$ cat src/rtl/seg7_scan_driver.sv
// Time-multiplexed N-digit common-anode 7-segment driver with double-buffered loading,
// per-digit enable/dp and anti-ghost blanking. Define SEG7_DIM_EN to add the bright_i dimming port.
module seg7_scan_driver #(
    parameter int NUM_DIGITS   = 4,
    parameter int DIV_BITS     = 18,
    parameter int BLANK_CYCLES = 2,
    parameter int HEX_MODE     = 0
) (
    input  logic                    clk_i,
    input  logic                    clr_i,
    input  logic [4*NUM_DIGITS-1:0] x_i,
    input  logic [NUM_DIGITS-1:0]   dp_in_i,
    input  logic [NUM_DIGITS-1:0]   digit_en_i,
    input  logic                    load_i,
`ifdef SEG7_DIM_EN
    input  logic [3:0]              bright_i,
`endif
    output logic [6:0]              a_to_g_o,
    output logic [NUM_DIGITS-1:0]   an_o,
    output logic                    dp_o,
    output logic                    busy_o,
    output logic                    frame_tick_o
);

    localparam int IDX_W = (NUM_DIGITS > 1) ? $clog2(NUM_DIGITS) : 1;
    localparam logic [IDX_W-1:0]    LAST_IDX = IDX_W'(NUM_DIGITS - 1);
    localparam logic [DIV_BITS-1:0] CNT_MAX  = '1;
    localparam logic [DIV_BITS-1:0] CNT_PRE  = CNT_MAX - DIV_BITS'(1);
    localparam logic [DIV_BITS-1:0] BLANK_TH = DIV_BITS'(BLANK_CYCLES);

    logic [DIV_BITS-1:0]     cnt_q, cnt_d;
    logic [IDX_W-1:0]        idx_q, idx_d;
    logic [4*NUM_DIGITS-1:0] stageX_q, stageX_d, actX_q, actX_d;
    logic [NUM_DIGITS-1:0]   stageDp_q, stageDp_d, actDp_q, actDp_d;
    logic [NUM_DIGITS-1:0]   stageEn_q, stageEn_d, actEn_q, actEn_d;
    logic                    busy_q, busy_d;
    logic [6:0]              seg_q, seg_d;
    logic [NUM_DIGITS-1:0]   an_q, an_d;
    logic                    dp_q, dp_d;
    logic                    tick_q, tick_d;

    logic                    slotEnd, frameWrap, lit;
    logic [IDX_W+1:0]        codeBase;
    logic [3:0]              curCode;
    logic                    curEn, curDp;

    function automatic logic [6:0] decode(input logic [3:0] code);
        logic [6:0] seg;
        seg = 7'h7F;
        case (code)
            4'h0: seg = 7'h40;
            4'h1: seg = 7'h79;
            4'h2: seg = 7'h24;
            4'h3: seg = 7'h30;
            4'h4: seg = 7'h19;
            4'h5: seg = 7'h12;
            4'h6: seg = 7'h02;
            4'h7: seg = 7'h78;
            4'h8: seg = 7'h00;
            4'h9: seg = 7'h10;
            4'hA: seg = (HEX_MODE != 0) ? 7'h08 : 7'h3F;
            4'hB: seg = (HEX_MODE != 0) ? 7'h03 : 7'h7F;
            4'hC: seg = (HEX_MODE != 0) ? 7'h46 : 7'h77;
            4'hD: seg = (HEX_MODE != 0) ? 7'h21 : 7'h7F;
            4'hE: seg = (HEX_MODE != 0) ? 7'h06 : 7'h7F;
            4'hF: seg = (HEX_MODE != 0) ? 7'h0E : 7'h7F;
        endcase
        return seg;
    endfunction

    // Scan timing, double-buffer handoff and next pin values; pins lag idx/cnt by one cycle.
    always_comb begin
        cnt_d     = cnt_q + DIV_BITS'(1);
        slotEnd   = (cnt_q == CNT_MAX);
        frameWrap = slotEnd && (idx_q == LAST_IDX);
        idx_d     = idx_q;
        if (slotEnd) begin
            idx_d = (idx_q == LAST_IDX) ? '0 : idx_q + IDX_W'(1);
        end

        stageX_d  = stageX_q;
        stageDp_d = stageDp_q;
        stageEn_d = stageEn_q;
        if (load_i) begin
            stageX_d  = x_i;
            stageDp_d = dp_in_i;
            stageEn_d = digit_en_i;
        end

        actX_d  = actX_q;
        actDp_d = actDp_q;
        actEn_d = actEn_q;
        if (frameWrap && busy_q) begin
            actX_d  = stageX_q;
            actDp_d = stageDp_q;
            actEn_d = stageEn_q;
        end

        // A load landing on the boundary cycle re-arms busy after the old staging is consumed.
        busy_d = busy_q;
        if (frameWrap) begin
            busy_d = 1'b0;
        end
        if (load_i) begin
            busy_d = 1'b1;
        end

        codeBase = {idx_q, 2'b00};
        curCode  = actX_q[codeBase +: 4];
        curEn    = actEn_q[idx_q];
        curDp    = actDp_q[idx_q];
`ifdef SEG7_DIM_EN
        lit = curEn && (cnt_q >= BLANK_TH) && (cnt_q[DIV_BITS-1 -: 4] < bright_i);
`else
        lit = curEn && (cnt_q >= BLANK_TH);
`endif

        an_d = '1;
        if (lit) begin
            an_d[idx_q] = 1'b0;
        end
        seg_d  = curEn ? decode(curCode) : 7'h7F;
        dp_d   = ~(curDp & lit);
        tick_d = (cnt_q == CNT_PRE) && (idx_q == LAST_IDX);
    end

    always_ff @(posedge clk_i or posedge clr_i) begin
        if (clr_i) begin
            cnt_q     <= '0;
            idx_q     <= '0;
            stageX_q  <= '0;
            stageDp_q <= '0;
            stageEn_q <= '0;
            actX_q    <= '0;
            actDp_q   <= '0;
            actEn_q   <= '0;
            busy_q    <= 1'b0;
            seg_q     <= 7'h7F;
            an_q      <= '1;
            dp_q      <= 1'b1;
            tick_q    <= 1'b0;
        end else begin
            cnt_q     <= cnt_d;
            idx_q     <= idx_d;
            stageX_q  <= stageX_d;
            stageDp_q <= stageDp_d;
            stageEn_q <= stageEn_d;
            actX_q    <= actX_d;
            actDp_q   <= actDp_d;
            actEn_q   <= actEn_d;
            busy_q    <= busy_d;
            seg_q     <= seg_d;
            an_q      <= an_d;
            dp_q      <= dp_d;
            tick_q    <= tick_d;
        end
    end

    assign a_to_g_o     = seg_q;
    assign an_o         = an_q;
    assign dp_o         = dp_q;
    assign busy_o       = busy_q;
    assign frame_tick_o = tick_q;

endmodule

$ cat config.mk
export PLATFORM = ihp-sg13g2
export DESIGN_NAME = seg7_scan_driver
export DESIGN_NICKNAME = d
export VERILOG_FILES = /design/src/rtl/seg7_scan_driver.sv
export SDC_FILE = /design/constraint.sdc
export NUM_CORES = 1
export LEC_CHECK = 0
export ABC_AREA = 1
export BUFFER_PORTS_ARGS = -buffer_cell sg13g2_buf_4
export CAP_MARGIN = 20
export CORE_UTILIZATION = 30
export DETAILED_ROUTE_END_ITERATION = 6
export HOLD_SLACK_MARGIN = 0.1
export PLACE_DENSITY = 0.48
export SETUP_SLACK_MARGIN = 0.2
export SLEW_MARGIN = 20
export SYNTH_ARGS = -nofsm -noshare
export SYNTH_HDL_FRONTEND = slang
export SYNTH_SLANG_ARGS = --single-unit
$ cat constraint.sdc
create_clock -name clk_i -period 1.9 [get_ports clk_i]
set_input_delay 0.19 -clock clk_i [delete_from_list [all_inputs] [get_ports clk_i]]
set_output_delay 0.19 -clock clk_i [all_outputs]
set_load 0.05 [all_outputs]
---- Word-level counts from Yosys, hierarchy flattened ----
Memory sizes are Yosys's and may differ from the RTL's.
Cells that the tools add are included.
W data, S select, Z words.
operators by class
  add/sub/neg operators ................... 2
  multipliers ............................. 0
  div/mod/pow operators ................... 0
  order comparisons ....................... 3
  equal/unequal tests ..................... 3
  shifts and indexed selects .............. 1
  muxes and demuxes ....................... 11
  bitwise operators ....................... 3
  reduce and logical (&&, ||, !) cells .... 6
operators by type and width
  operator                 number
  $eq A18 B18 Y1 const B   2
  $add A18 B1 Y18 const B  1
  $ge A18 B2 Y1 const B    1
  $shiftx A16 B5 Y4        1
  $mux W7                  1
  $logic_and A1 B1 Y1      5
  $mux W1                  5
  $bmux W1 S2              2
  $mux W4                  1
  $not A4 Y4               1
  $lt A2 B3 Y1 const B     1
  $add A2 B1 Y2 const B    1
  $demux W1 S2             1
  $eq A2 B2 Y1 const B     1
  $ge A2 B1 Y1 const B     1
  $mux W2                  1
  $reduce_bool A2 Y1       1
  $and A1 B1 Y1            1
  $not A1 Y1               1
storage, ports and cells
  register bits after elaboration ......... 82
  latch bits .............................. 0
  RAM bits ................................ 0
  bits in read-only memories .............. 112
  bits of input ports ..................... 27
  output and inout port bits .............. 14
  logic and storage cells ................. 43
  memories kept ........................... 1
memory list
  memory            depth  width  rd ports  clocked after Yosys merged registers in  write ports  RTL line  RTL
  (name not given)  16     7      1         0                                        0            50        case (code)

---- Longest topological paths before layout ----
Gate-level depths: netlist of run 1.
  depth in word-level cells ............... 6
  mapped depth ............................ 10
  depth with buffers taken out ............ 10

---- Least setup slack after synthesis of run 1 ----
No wires, ideal clock.
  path type ............................... register -> register
  start ................................... register cnt_q[1]
  end ..................................... register actDp_q[3]
  library setup time ...................... 0.120 ns
  data arrival time ....................... 1.222 ns
  data required time ...................... 1.780 ns
  setup slack ............................. 0.558 ns
  stages on the path, launching flop included .. 11
  clock period less this slack ............ 1.342 ns
  path through ............................ dfrbpq_1 -> nand2_2 -> nor2_2 -> nand3_1 -> nor3_2 -> nand3_1 -> buf_4 -> nor2b_2 -> buf_8 -> nor2b_1 -> nor2_1
between the ends
  longest elaborated chain between the ends .. 3
RTL lines
  element                   RTL line  RTL
  start: declaration        31        logic [DIV_BITS-1:0] cnt_q, cnt_d;
  start signal: assignment  143       cnt_q <= cnt_d;
  $eq A18 B18 Y1            74        slotEnd = (cnt_q == CNT_MAX);
  $logic_and A1 B1 Y1       75        frameWrap = slotEnd && (idx_q == LAST_IDX);
  $logic_and A1 B1 Y1       93        if (frameWrap && busy_q) begin
  end signal: assignment    149       actDp_q <= actDp_d;
  end: declaration          34        logic [NUM_DIGITS-1:0] stageDp_q, stageDp_d, actDp_q, actDp_d;
No other way between the ends.
A chain may end at the register's enable or synchronous reset.

---- Final worst setup path of run 1 ----
  start ................................... register cnt_q[1]
  end ..................................... register actX_q[4]
between the ends
  longest elaborated chain between the ends .. 3
RTL lines
  element                 RTL line  RTL
  $eq A18 B18 Y1          74
  $logic_and A1 B1 Y1     75
  $logic_and A1 B1 Y1     93
  end signal: assignment  148       actX_q <= actX_d;
  end: declaration        33        logic [4*NUM_DIGITS-1:0] stageX_q, stageX_d, actX_q, actX_d;
No other way between the ends.

==> results_dict.tcl, run 1 <==
set metrics [dict create \
    clkTransAtPathRegs_ns 0.03 \
    cp-end-kind "flip-flop" \
    r2r_end "actX_q[4]$_DFFE_PP0P_" \
    critPathBufInv 2 \
    cp_slowest_cell "dfrbpq_1" \
    placed_cells 428 \
    fp-row-count 38 \
    io_buffers 40 \
    fmax_ghz 0.658 \
    start_kind "flip-flop" \
    relSlewSlack 0.865 \
    fin_util 0.402 \
    cp_cell_sequence "nand2_2 > nor2_2 > nand3_1 > nor3_2 > nand3_1 > buf_1 > buf_1 > nor3_1 > nor2_1" \
    grt_pass1_wl_um 17200 \
    critPathRequiredTime_ns 2.07 \
    clock_skew_ns 0.00915 \
    r2r_start "cnt_q[1]$_DFF_PP0_" \
    hold_class "primary input to flip-flop" \
    min_to "stageX_q[7]$_DFFE_PP0P_" \
    cts_tree "built" \
    vias 2605 \
    synth_common_cells "82 x dfrbpq_1, 58 x inv_1, 47 x nor2_1" \
    p_leak_nw 848 \
    antennaDiodeCount 0 \
    wire_per_inst_um 21.9 \
    hold-worst-slack_ns 0.134 \
    drv_fanout 1 \
    period_minus_slack_ns 1.52 \
    start_util 0.312 \
    synthCells 370 \
    cts_sinks 82 \
    yosysUniqueCellTypes 25 \
    drtAntennaViolNets 0 \
    worstHoldStart "load_i" \
    synth_flop_cell "dfrbpq_1" \
    holdPathStages 2 \
    cap_viol_max_count 0 \
    ff2ff_setup_slack_ns 0.38 \
    ir_drop_mv 12.1 \
    globalRouteOverflowTotal 0 \
    worst_slew_pin_slew_ns 0.339 \
    cp_data_arrival_time_ns 1.69 \
    cts-htree-levels 4 \
    rsz0062_at_grt "false" \
    nWellTaps 0 \
    setup_violations 0 \
    outcome "complete, but fails checks" \
    synthTopCellsByArea "dfrbpq_1 61%, mux2_1 6.6%, nor2_1 5.2%" \
    area_growth_pct 28.8 \
    startpoint "cnt_q[1]$_DFF_PP0_" \
    tns_ns 0 \
    hpwl_um 7900 \
    layout-drive-gt1-share 0.132 \
    synth_area_leader_cell "dfrbpq_1" \
    grt_usage 0.0452 \
    clk_latency_ns 0.30 \
    yosysSeqAreaShare 0.607 \
    synth-seq-cells 82 \
    syn_area_per_cell_um2 17.9 \
    finalWirelength_um 10600 \
    drtPass1Iterations 4 \
    cp_slowest_stage_delay_ns 0.22 \
    cp_max_fo 8 \
    ys_warn_count 1 \
    final_cells 485 \
    critPathTopFamily "simple AND/OR/NAND/NOR gates" \
    period_share 0.800 \
    die-width_um 184 \
    viasPerCell 5.37 \
    route.detailed.drc 0 \
    syn-num-nets 397 \
    violations "fanout limit" \
    grt_max_degree 17 \
    cts_buffer_depth 2 \
    power-per-cell-area_nw_per_um2 512 \
    antenna_found_initial 0 \
    gp_congestion 0.481 \
    finalMaxSlewViolations 0 \
    cts-root-buf "buf_8" \
    synth_top_area_frac 0.607 \
    hold_viol 0 \
    cts_made_buffers 17 \
    post-synth-top-count-cell "dfrbpq_1" \
    fin_area_um2 8530 \
    io_pins 41 \
    grt_pass1_vias 2837 \
    rr_worst_depth 9 \
    core_um2 21200 \
    syn_area_um2 6620 \
    die_area_um2 33700 \
    crit_type "flip-flop to flip-flop" \
    drt-initial-drc-count 113 \
    nNetsFinal 500 \
    die_y_um 184 \
    placed_area_um2 7300 \
]
layer usage:
metal | global-route usage | up-vias | wire (um)
Metal1 | - | 1455 | -
Metal2 | 0.107 | 1126 | 5470
Metal3 | 0.0768 | 24 | 5040
Metal4 | 0 | 0 | 131
Metal5 | 0 | - | 0
power by group:
group,internal [mW],switching (mW)
Combinational,0.0859,0.0425
Clock,1.28,0.567
Sequential,2.37,0.0177
Total,3.73,0.627
cell type report:
type / instances / area (um^2)
clock inverter: 14 / 76.2
timing repair buffer: 94 / 1190
sequential: 82 / 4020
fill: 1320 / 12700
multi-input combinational: 220 / 2180
clock buffer: 17 / 749
inverter: 58 / 318
how the worst max path moves through the flow:
stage / end / slack [ns] / cells after the start
6_report: actX_q[4]$_DFFE_PP0P_ / 0.38 / 9
5_1_grt: actDp_q[2]$_DFFE_PP0P_ / 0.21 / 9
4_1_cts: actX_q[10]$_DFFE_PP0P_ / 0.31 / 9
3_5_place_dp: actX_q[10]$_DFFE_PP0P_ / 0.33 / 9
3_3_place_gp: actX_q[5]$_DFFE_PP0P_ / 0.40 / 9
2_1_floorplan: actDp_q[3]$_DFFE_PP0P_ / 0.56 / 10
flip-flops by register name (all words and copies together), names as in the netlist:
register / flops
stageEn_q: 4
frame_tick_o: 1
dp_o: 1
actDp_q: 4
stageDp_q: 4
busy_o: 1
a_to_g_o: 7
cnt_q: 18
actX_q: 16
actEn_q: 4
idx_q: 2
stageX_q: 16
an_o: 4
logic make-up after synthesis:
family	share of synthesized area
simple gates	0.200
flops	0.607
buf+inv	0.0647
compound gates	0.0370
mux	0.0658
xor+xnor	0.0263
through the flow:
stage / setup WS [ns] / total power, mW
floorplan: 0.558 / 2.45
global placement: 0.401 / 2.51
detailed placement: 0.333 / 2.51
CTS: 0.311 / 4.40
global route: 0.208 / 4.47
finish: 0.381 / 4.36
layout by cell type (no fill, tap or decap):
cell and count:
dlygate4sd3_1 24, nor3_2 1, a21o_1 1, mux2_1 24, nand3_1 9, xor2_1 5
a21oi_1 14, o21ai_1 8, nor3_1 26, nor2b_1 32, and2_1 1, nand2b_1 3
inv_1 71, xnor2_1 7, nor2_2 1, nor2b_2 1, a22oi_1 3, buf_16 16
buf_1 29, nand4_1 2, nand2_2 2, buf_4 40, nor2_1 47, buf_8 1
dfrbpq_1 82, nand2_1 29, buf_2 1, inv_2 1, nor4_1 4
what timing repair did:
| item | 4_1_cts | 5_1_grt |
|---|---|---|
| endpoints found under the setup margin | 0 | 22 |
| hold endpoints to repair | 24 | 0 |
| setup buffers | 0 | 2 |
| resized for setup | 0 | 0 |
| hold buffers | 24 | 0 |
(Power assumes the default switching activity.)
==> run 2, diff against run 1 <==
ABC_AREA = 0   (was 1)
clock period = 1.25 ns   (was 1.9 ns; I/O delays follow)
==> results_dict.tcl, run 2 <==
set metrics [dict create \
    outcome "complete, but fails checks" \
    violations "fanout limit" \
    rsz0062_at_grt "true" \
    largest-register "cnt_q" \
    fp-row-count 38 \
    fillerInstances 1224 \
    wire_per_inst_um 24.3 \
    hold_class "primary input to flip-flop" \
    regArea_um2 4030 \
    syn_area_per_cell_um2 24.4 \
    placed_area_um2 7320 \
    hold-worst-slack_ns 0.167 \
    antennaDiodeCount 0 \
    antenna_found_initial 0 \
    finalMaxSlewViolations 0 \
    critPathBufInv 3 \
    grt_max_degree 17 \
    synth_flop_cell "dfrbpq_1" \
    cts-root-buf "buf_8" \
    yosysUniqueCellTypes 29 \
    cts_buffer_depth 2 \
    mostFrequentLayoutCells "74 x dfrbpq_1, 45 x mux2_1, 45 x buf_1" \
    start_kind "flip-flop" \
    core_um2 21000 \
    period_minus_slack_ns 1.23 \
    crit_path_frequent_cell "buf_8" \
    cap_viol_max_count 0 \
    synth_top_area_frac 0.626 \
    synth_area_leader_cell "dfrbpq_1" \
    wl_metal4_um 52 \
    layout-drive-gt1-share 0.271 \
    cts_sinks 82 \
    startpoint "cnt_q[10]$_DFF_PP0_" \
    crit_type "flip-flop to flip-flop" \
    cp_slowest_stage_delay_ns 0.19 \
    critPathTopFamily "simple AND/OR/NAND/NOR gates" \
    synthCells 263 \
    drtAntennaViolNets 0 \
    r2r_start "cnt_q[10]$_DFF_PP0_" \
    synth_common_cells "82 x dfrbpq_1, 45 x mux2_1, 20 x inv_1" \
    grt_usage 0.0446 \
    clk_latency_ns 0.29 \
    hpwl_um 7390 \
    cts_made_buffers 17 \
    power-per-cell-area_nw_per_um2 737 \
    synthTopCellsByArea "dfrbpq_1 63%, mux2_1 13%, mux4_1 3.6%" \
    nNetsFinal 435 \
    largest_reg_flops 18 \
    drt-initial-drc-count 88 \
    ir_drop_mv 14.0 \
    p_leak_nw 823 \
    multi_input_area_um2 2200 \
    post-synth-top-count-cell "dfrbpq_1" \
    cp_slowest_cell "and4_2" \
    area_growth_pct 40.5 \
    synth-seq-cells 82 \
    hold_viol 0 \
    layout_commonest_cell "dfrbpq_1" \
    worstHoldStart "load_i" \
    grt_pass1_wl_um 16700 \
    top_regs "cnt_q: 18 flops, actX_q: 16 flops, stageX_q: 16 flops" \
    p_total_mw 6.65 \
    period_share 0.980 \
    wl_metal3_um 4540 \
    globalRouteOverflowTotal 0 \
    die_area_um2 32900 \
    clkTransAtPathRegs_ns 0.03 \
    io_pins 41 \
    die_y_um 181 \
    route.detailed.drc 0 \
    cp_cell_sequence "and4_2 > nand4_1 > buf_2 > nor4_2 > buf_8 > buf_8 > mux2_1" \
    finalWirelength_um 10200 \
    cts_tree "built" \
    vias 2271 \
    yosysSeqAreaShare 0.626 \
    fmax_ghz 0.816 \
    grt_pass1_vias 2559 \
    cp-end-kind "flip-flop" \
    io_buffers 40 \
    cp_max_fo 8 \
    clock_skew_ns 0.00769 \
    gp_congestion 0.463 \
    nWellTaps 0 \
    die-width_um 181 \
    setup_violations 0 \
    syn-num-nets 290 \
    viasPerCell 5.39 \
    cp_data_arrival_time_ns 1.39 \
    relSlewSlack 0.907 \
    drtPass1Iterations 4 \
    metal2_length_um 5650 \
    syn_area_um2 6420 \
    cts-htree-levels 4 \
    drv_fanout 1 \
    fin_area_um2 9010 \
    start_util 0.306 \
    critPathRequiredTime_ns 1.42 \
    worst_slew_pin_slew_ns 0.233 \
    ys_warn_count 1 \
]
==> run 2: kinds of logic after synthesis <==
group / count (synthesis) / synth area share
DFF: 82 / 0.626
and+or+nand+nor: 59 / 0.0891
muxes: 55 / 0.175
buffers and inverters: 34 / 0.0427
xor gates and xnor gates: 20 / 0.0452
AOI/OAI and AO/OA: 13 / 0.0218
==> run 2: worst reg2reg max path: stages (launching register included) <==
cell and delay (ns):
dfrbpq_1 0.18, and4_2 0.19, nand4_1 0.09, buf_2 0.11
nor4_2 0.15, buf_8 0.14, buf_8 0.09, mux2_1 0.15
==> run 2: power breakdown <==
part | switching [mW] | internal [mW]
logic | 0.0680 | 0.146
registers | 0.0253 | 3.60
clock network | 0.849 | 1.95
==> run 2: through the flow <==
step,TNS [ns],setup WS [ns],util,instances
2_1_floorplan,-2.39,-0.114,-,263
3_3_place_gp,0,0.0140,0.349,339
3_5_place_dp,0,0.0176,0.349,339
4_1_cts,-0.0535,-0.00891,0.424,411
5_1_grt,-0.820,-0.0531,0.430,421
6_report,0,0.0248,0.430,421
==> run 2: final timing paths <==
kind	end	slack (ns)	cells past startpoint
max	actX_q[6]$_DFFE_PP0P_	0.02	7
min	busy_o$_DFFE_PP0P_	0.17	4
max reg2reg	actX_q[6]$_DFFE_PP0P_	0.02	7
min reg2reg	cnt_q[13]$_DFF_PP0_	0.29	1
max in group asynchronous	an_o[1]$_DFF_PP1_	0.36	5
min in group asynchronous	stageDp_q[1]$_DFFE_PP0P_	0.46	3
==> run 2: final cells by class <==
type                       instances  share of cell area
sequential                        82               0.447
multi-input combinational        147               0.245
timing repair buffer             140               0.203
clock buffer                      18              0.0839
inverter                          20              0.0131
clock inverter                    14             0.00845
==> run 2: timing repair <==
action                                 in CTS  in global routing
setup buffers                              12                 10
setup endpoints to repair                  43                 47
endpoints found under the hold margin      26                  0
pin swaps                                  10                 13
gates resized for setup                    20                  9
hold buffers                               28                  0
==> run 2: metal layers <==
layer | global-route usage | share of wire
Metal2 | 0.110 | 0.55
Metal3 | 0.0728 | 0.44
Metal4 | 0 | 0.0051
Metal5 | 0 | 0
==> run 3, diff against run 2 <==
clock period = 1 ns   (was 1.25 ns; I/O delays follow)
==> results_dict.tcl, run 3 (same netlist as run 2, synthesis figures left out) <==
set metrics [dict create \
    cp_max_fo 8 \
    critPathTopFamily "simple AND/OR/NAND/NOR gates" \
    viasPerCell 5.30 \
    cts_buffer_depth 2 \
    wire_per_inst_um 24.0 \
    die_area_um2 32900 \
    top_regs "cnt_q: 18 flops, actX_q: 16 flops, stageX_q: 16 flops" \
    clk_latency_ns 0.29 \
    r2r_start "cnt_q[10]$_DFF_PP0_" \
    cts_tree "built" \
    outcome "complete, but fails checks" \
    setup_ws_ns -0.178 \
    crit_cells 7 \
    cts_sinks 82 \
    hpwl_um 7780 \
    startpoint "cnt_q[10]$_DFF_PP0_" \
    cp_cell_sequence "and4_2 > nand4_1 > buf_2 > nor4_2 > buf_8 > buf_8 > mux2_1" \
    layout_commonest_cell "dfrbpq_1" \
    finalMaxSlewViolations 0 \
    route.detailed.drc 0 \
    globalRouteOverflowTotal 0 \
    period_share 1.18 \
    p_total_mw 8.33 \
    crit_path_end "actX_q[10]$_DFFE_PP0P_" \
    cp-end-kind "flip-flop" \
    cts-root-buf "buf_8" \
    cts_made_buffers 17 \
    critPathRequiredTime_ns 1.18 \
    p_leak_nw 806 \
    ff2ff_setup_slack_ns -0.18 \
    core_um2 21000 \
    antenna_found_initial 0 \
    drv_fanout 1 \
    grt_pass1_vias 2717 \
    grt_pass1_wl_um 17300 \
    clock_skew_ns 0.00426 \
    placed_area_um2 7550 \
    io_buffers 40 \
    die_y_um 181 \
    cp_data_arrival_time_ns 1.35 \
    start_kind "flip-flop" \
    wl_metal3_um 4530 \
    metal2_length_um 6090 \
    critPathBufInv 3 \
    vias 2351 \
    finalWirelength_um 10600 \
    rsz0062_at_grt "true" \
    setup_violations 47 \
    io_pins 41 \
    r2r_end "actX_q[10]$_DFFE_PP0P_" \
    mostFrequentLayoutCells "74 x dfrbpq_1, 54 x buf_1, 45 x mux2_1" \
    multi_input_area_um2 2310 \
    cp_slowest_cell "and4_2" \
    cts-htree-levels 4 \
    antennaDiodeCount 0 \
    clkTransAtPathRegs_ns 0.03 \
    drtAntennaViolNets 0 \
    cap_viol_max_count 0 \
    rr_worst_depth 7 \
    crit_type "flip-flop to flip-flop" \
    post-place-ws_ns -0.307 \
    nNetsFinal 458 \
    violations "fanout limit, setup timing" \
    area_growth_pct 46.3 \
    fmax_ghz 0.849 \
    relSlewSlack 0.920 \
    grt_max_degree 17 \
    hold-worst-slack_ns 0.155 \
    worst_slew_pin_slew_ns 0.200 \
    hold_viol 0 \
    gp_congestion 0.469 \
    fin_area_um2 9390 \
    cp_slowest_stage_delay_ns 0.19 \
    power-per-cell-area_nw_per_um2 888 \
    regArea_um2 4030 \
    die-width_um 181 \
    tns_ns -5.54 \
    layout-drive-gt1-share 0.331 \
    ir_drop_mv 11.6 \
    drt-initial-drc-count 70 \
    crit_path_frequent_cell "buf_8" \
    grt_usage 0.0465 \
    drtPass1Iterations 4 \
    largest_reg_flops 18 \
    period_minus_slack_ns 1.18 \
    fp-row-count 38 \
    nWellTaps 0 \
    fillerInstances 1201 \
    largest-register "cnt_q" \
    start_util 0.306 \
    hold_class "primary input to flip-flop" \
    wl_metal4_um 24 \
]
[run 3: cell types whose count changed in the layout (fill, tap and decap cells not counted), moves of 4 or more]
cell,change
nand2_2,+4
buf_1,+9
buf_2,+7
nor3_2,+5
nor3_1,-5
buf_8,+8
nand2_1,-4
[run 3: cell type report]
| cell class | instances | area share |
|---|---|---|
| flip-flops and latches | 82 | 0.429 |
| clock inverters | 14 | 0.00812 |
| multi-input cells | 147 | 0.246 |
| clock buffers | 18 | 0.0806 |
| repair buffers | 163 | 0.223 |
| inverters | 20 | 0.0126 |
[run 3: layer usage]
metal / part of all wire / up-vias / track usage
Metal1: - / 1351 / -
Metal2: 0.57 / 992 / 0.118
Metal3: 0.43 / 8 / 0.0729
Metal4: 0.0023 / 0 / 0
Metal5: 0 / - / 0
[run 3: what timing repair did]
action | CTS | global route
gates cloned | 0 | 0
setup buffers | 12 | 9
hold buffers | 26 | 0
pin swaps | 6 | 13
gates resized for setup | 41 | 22
endpoints found under the setup margin | 53 | 59
hold endpoints to repair | 27 | 0
[run 3: where the power goes]
part | internal [mW] | switching, mW
logic | 0.179 | 0.0876
clock network | 2.44 | 1.09
registers | 4.50 | 0.0330
[run 3: how the worst min path moves through the flow]
stage | startpoint | end | depth (start not counted)
5_1_grt | load_i | stageX_q[15]$_DFFE_PP0P_ | 3
6_report | load_i | stageX_q[15]$_DFFE_PP0P_ | 3
2_1_floorplan | dp_in_i[3] | stageDp_q[3]$_DFFE_PP0P_ | 1
4_1_cts | load_i | stageX_q[15]$_DFFE_PP0P_ | 3
3_5_place_dp | cnt_q[3]$_DFF_PP0_ | cnt_q[3]$_DFF_PP0_ | 1
3_3_place_gp | cnt_q[3]$_DFF_PP0_ | cnt_q[3]$_DFF_PP0_ | 1
[run 3: tightest hold or removal path, delay by kind of cell]
kind                   cells  cell delay, ns
buffers and inverters      2            0.19
muxes                      1            0.10
[run 3: stage by stage]
step,std cells,utilization
2_1_floorplan,263,-
3_3_place_gp,365,0.360
3_5_place_dp,365,0.360
4_1_cts,435,0.439
5_1_grt,444,0.448
6_report,444,0.448
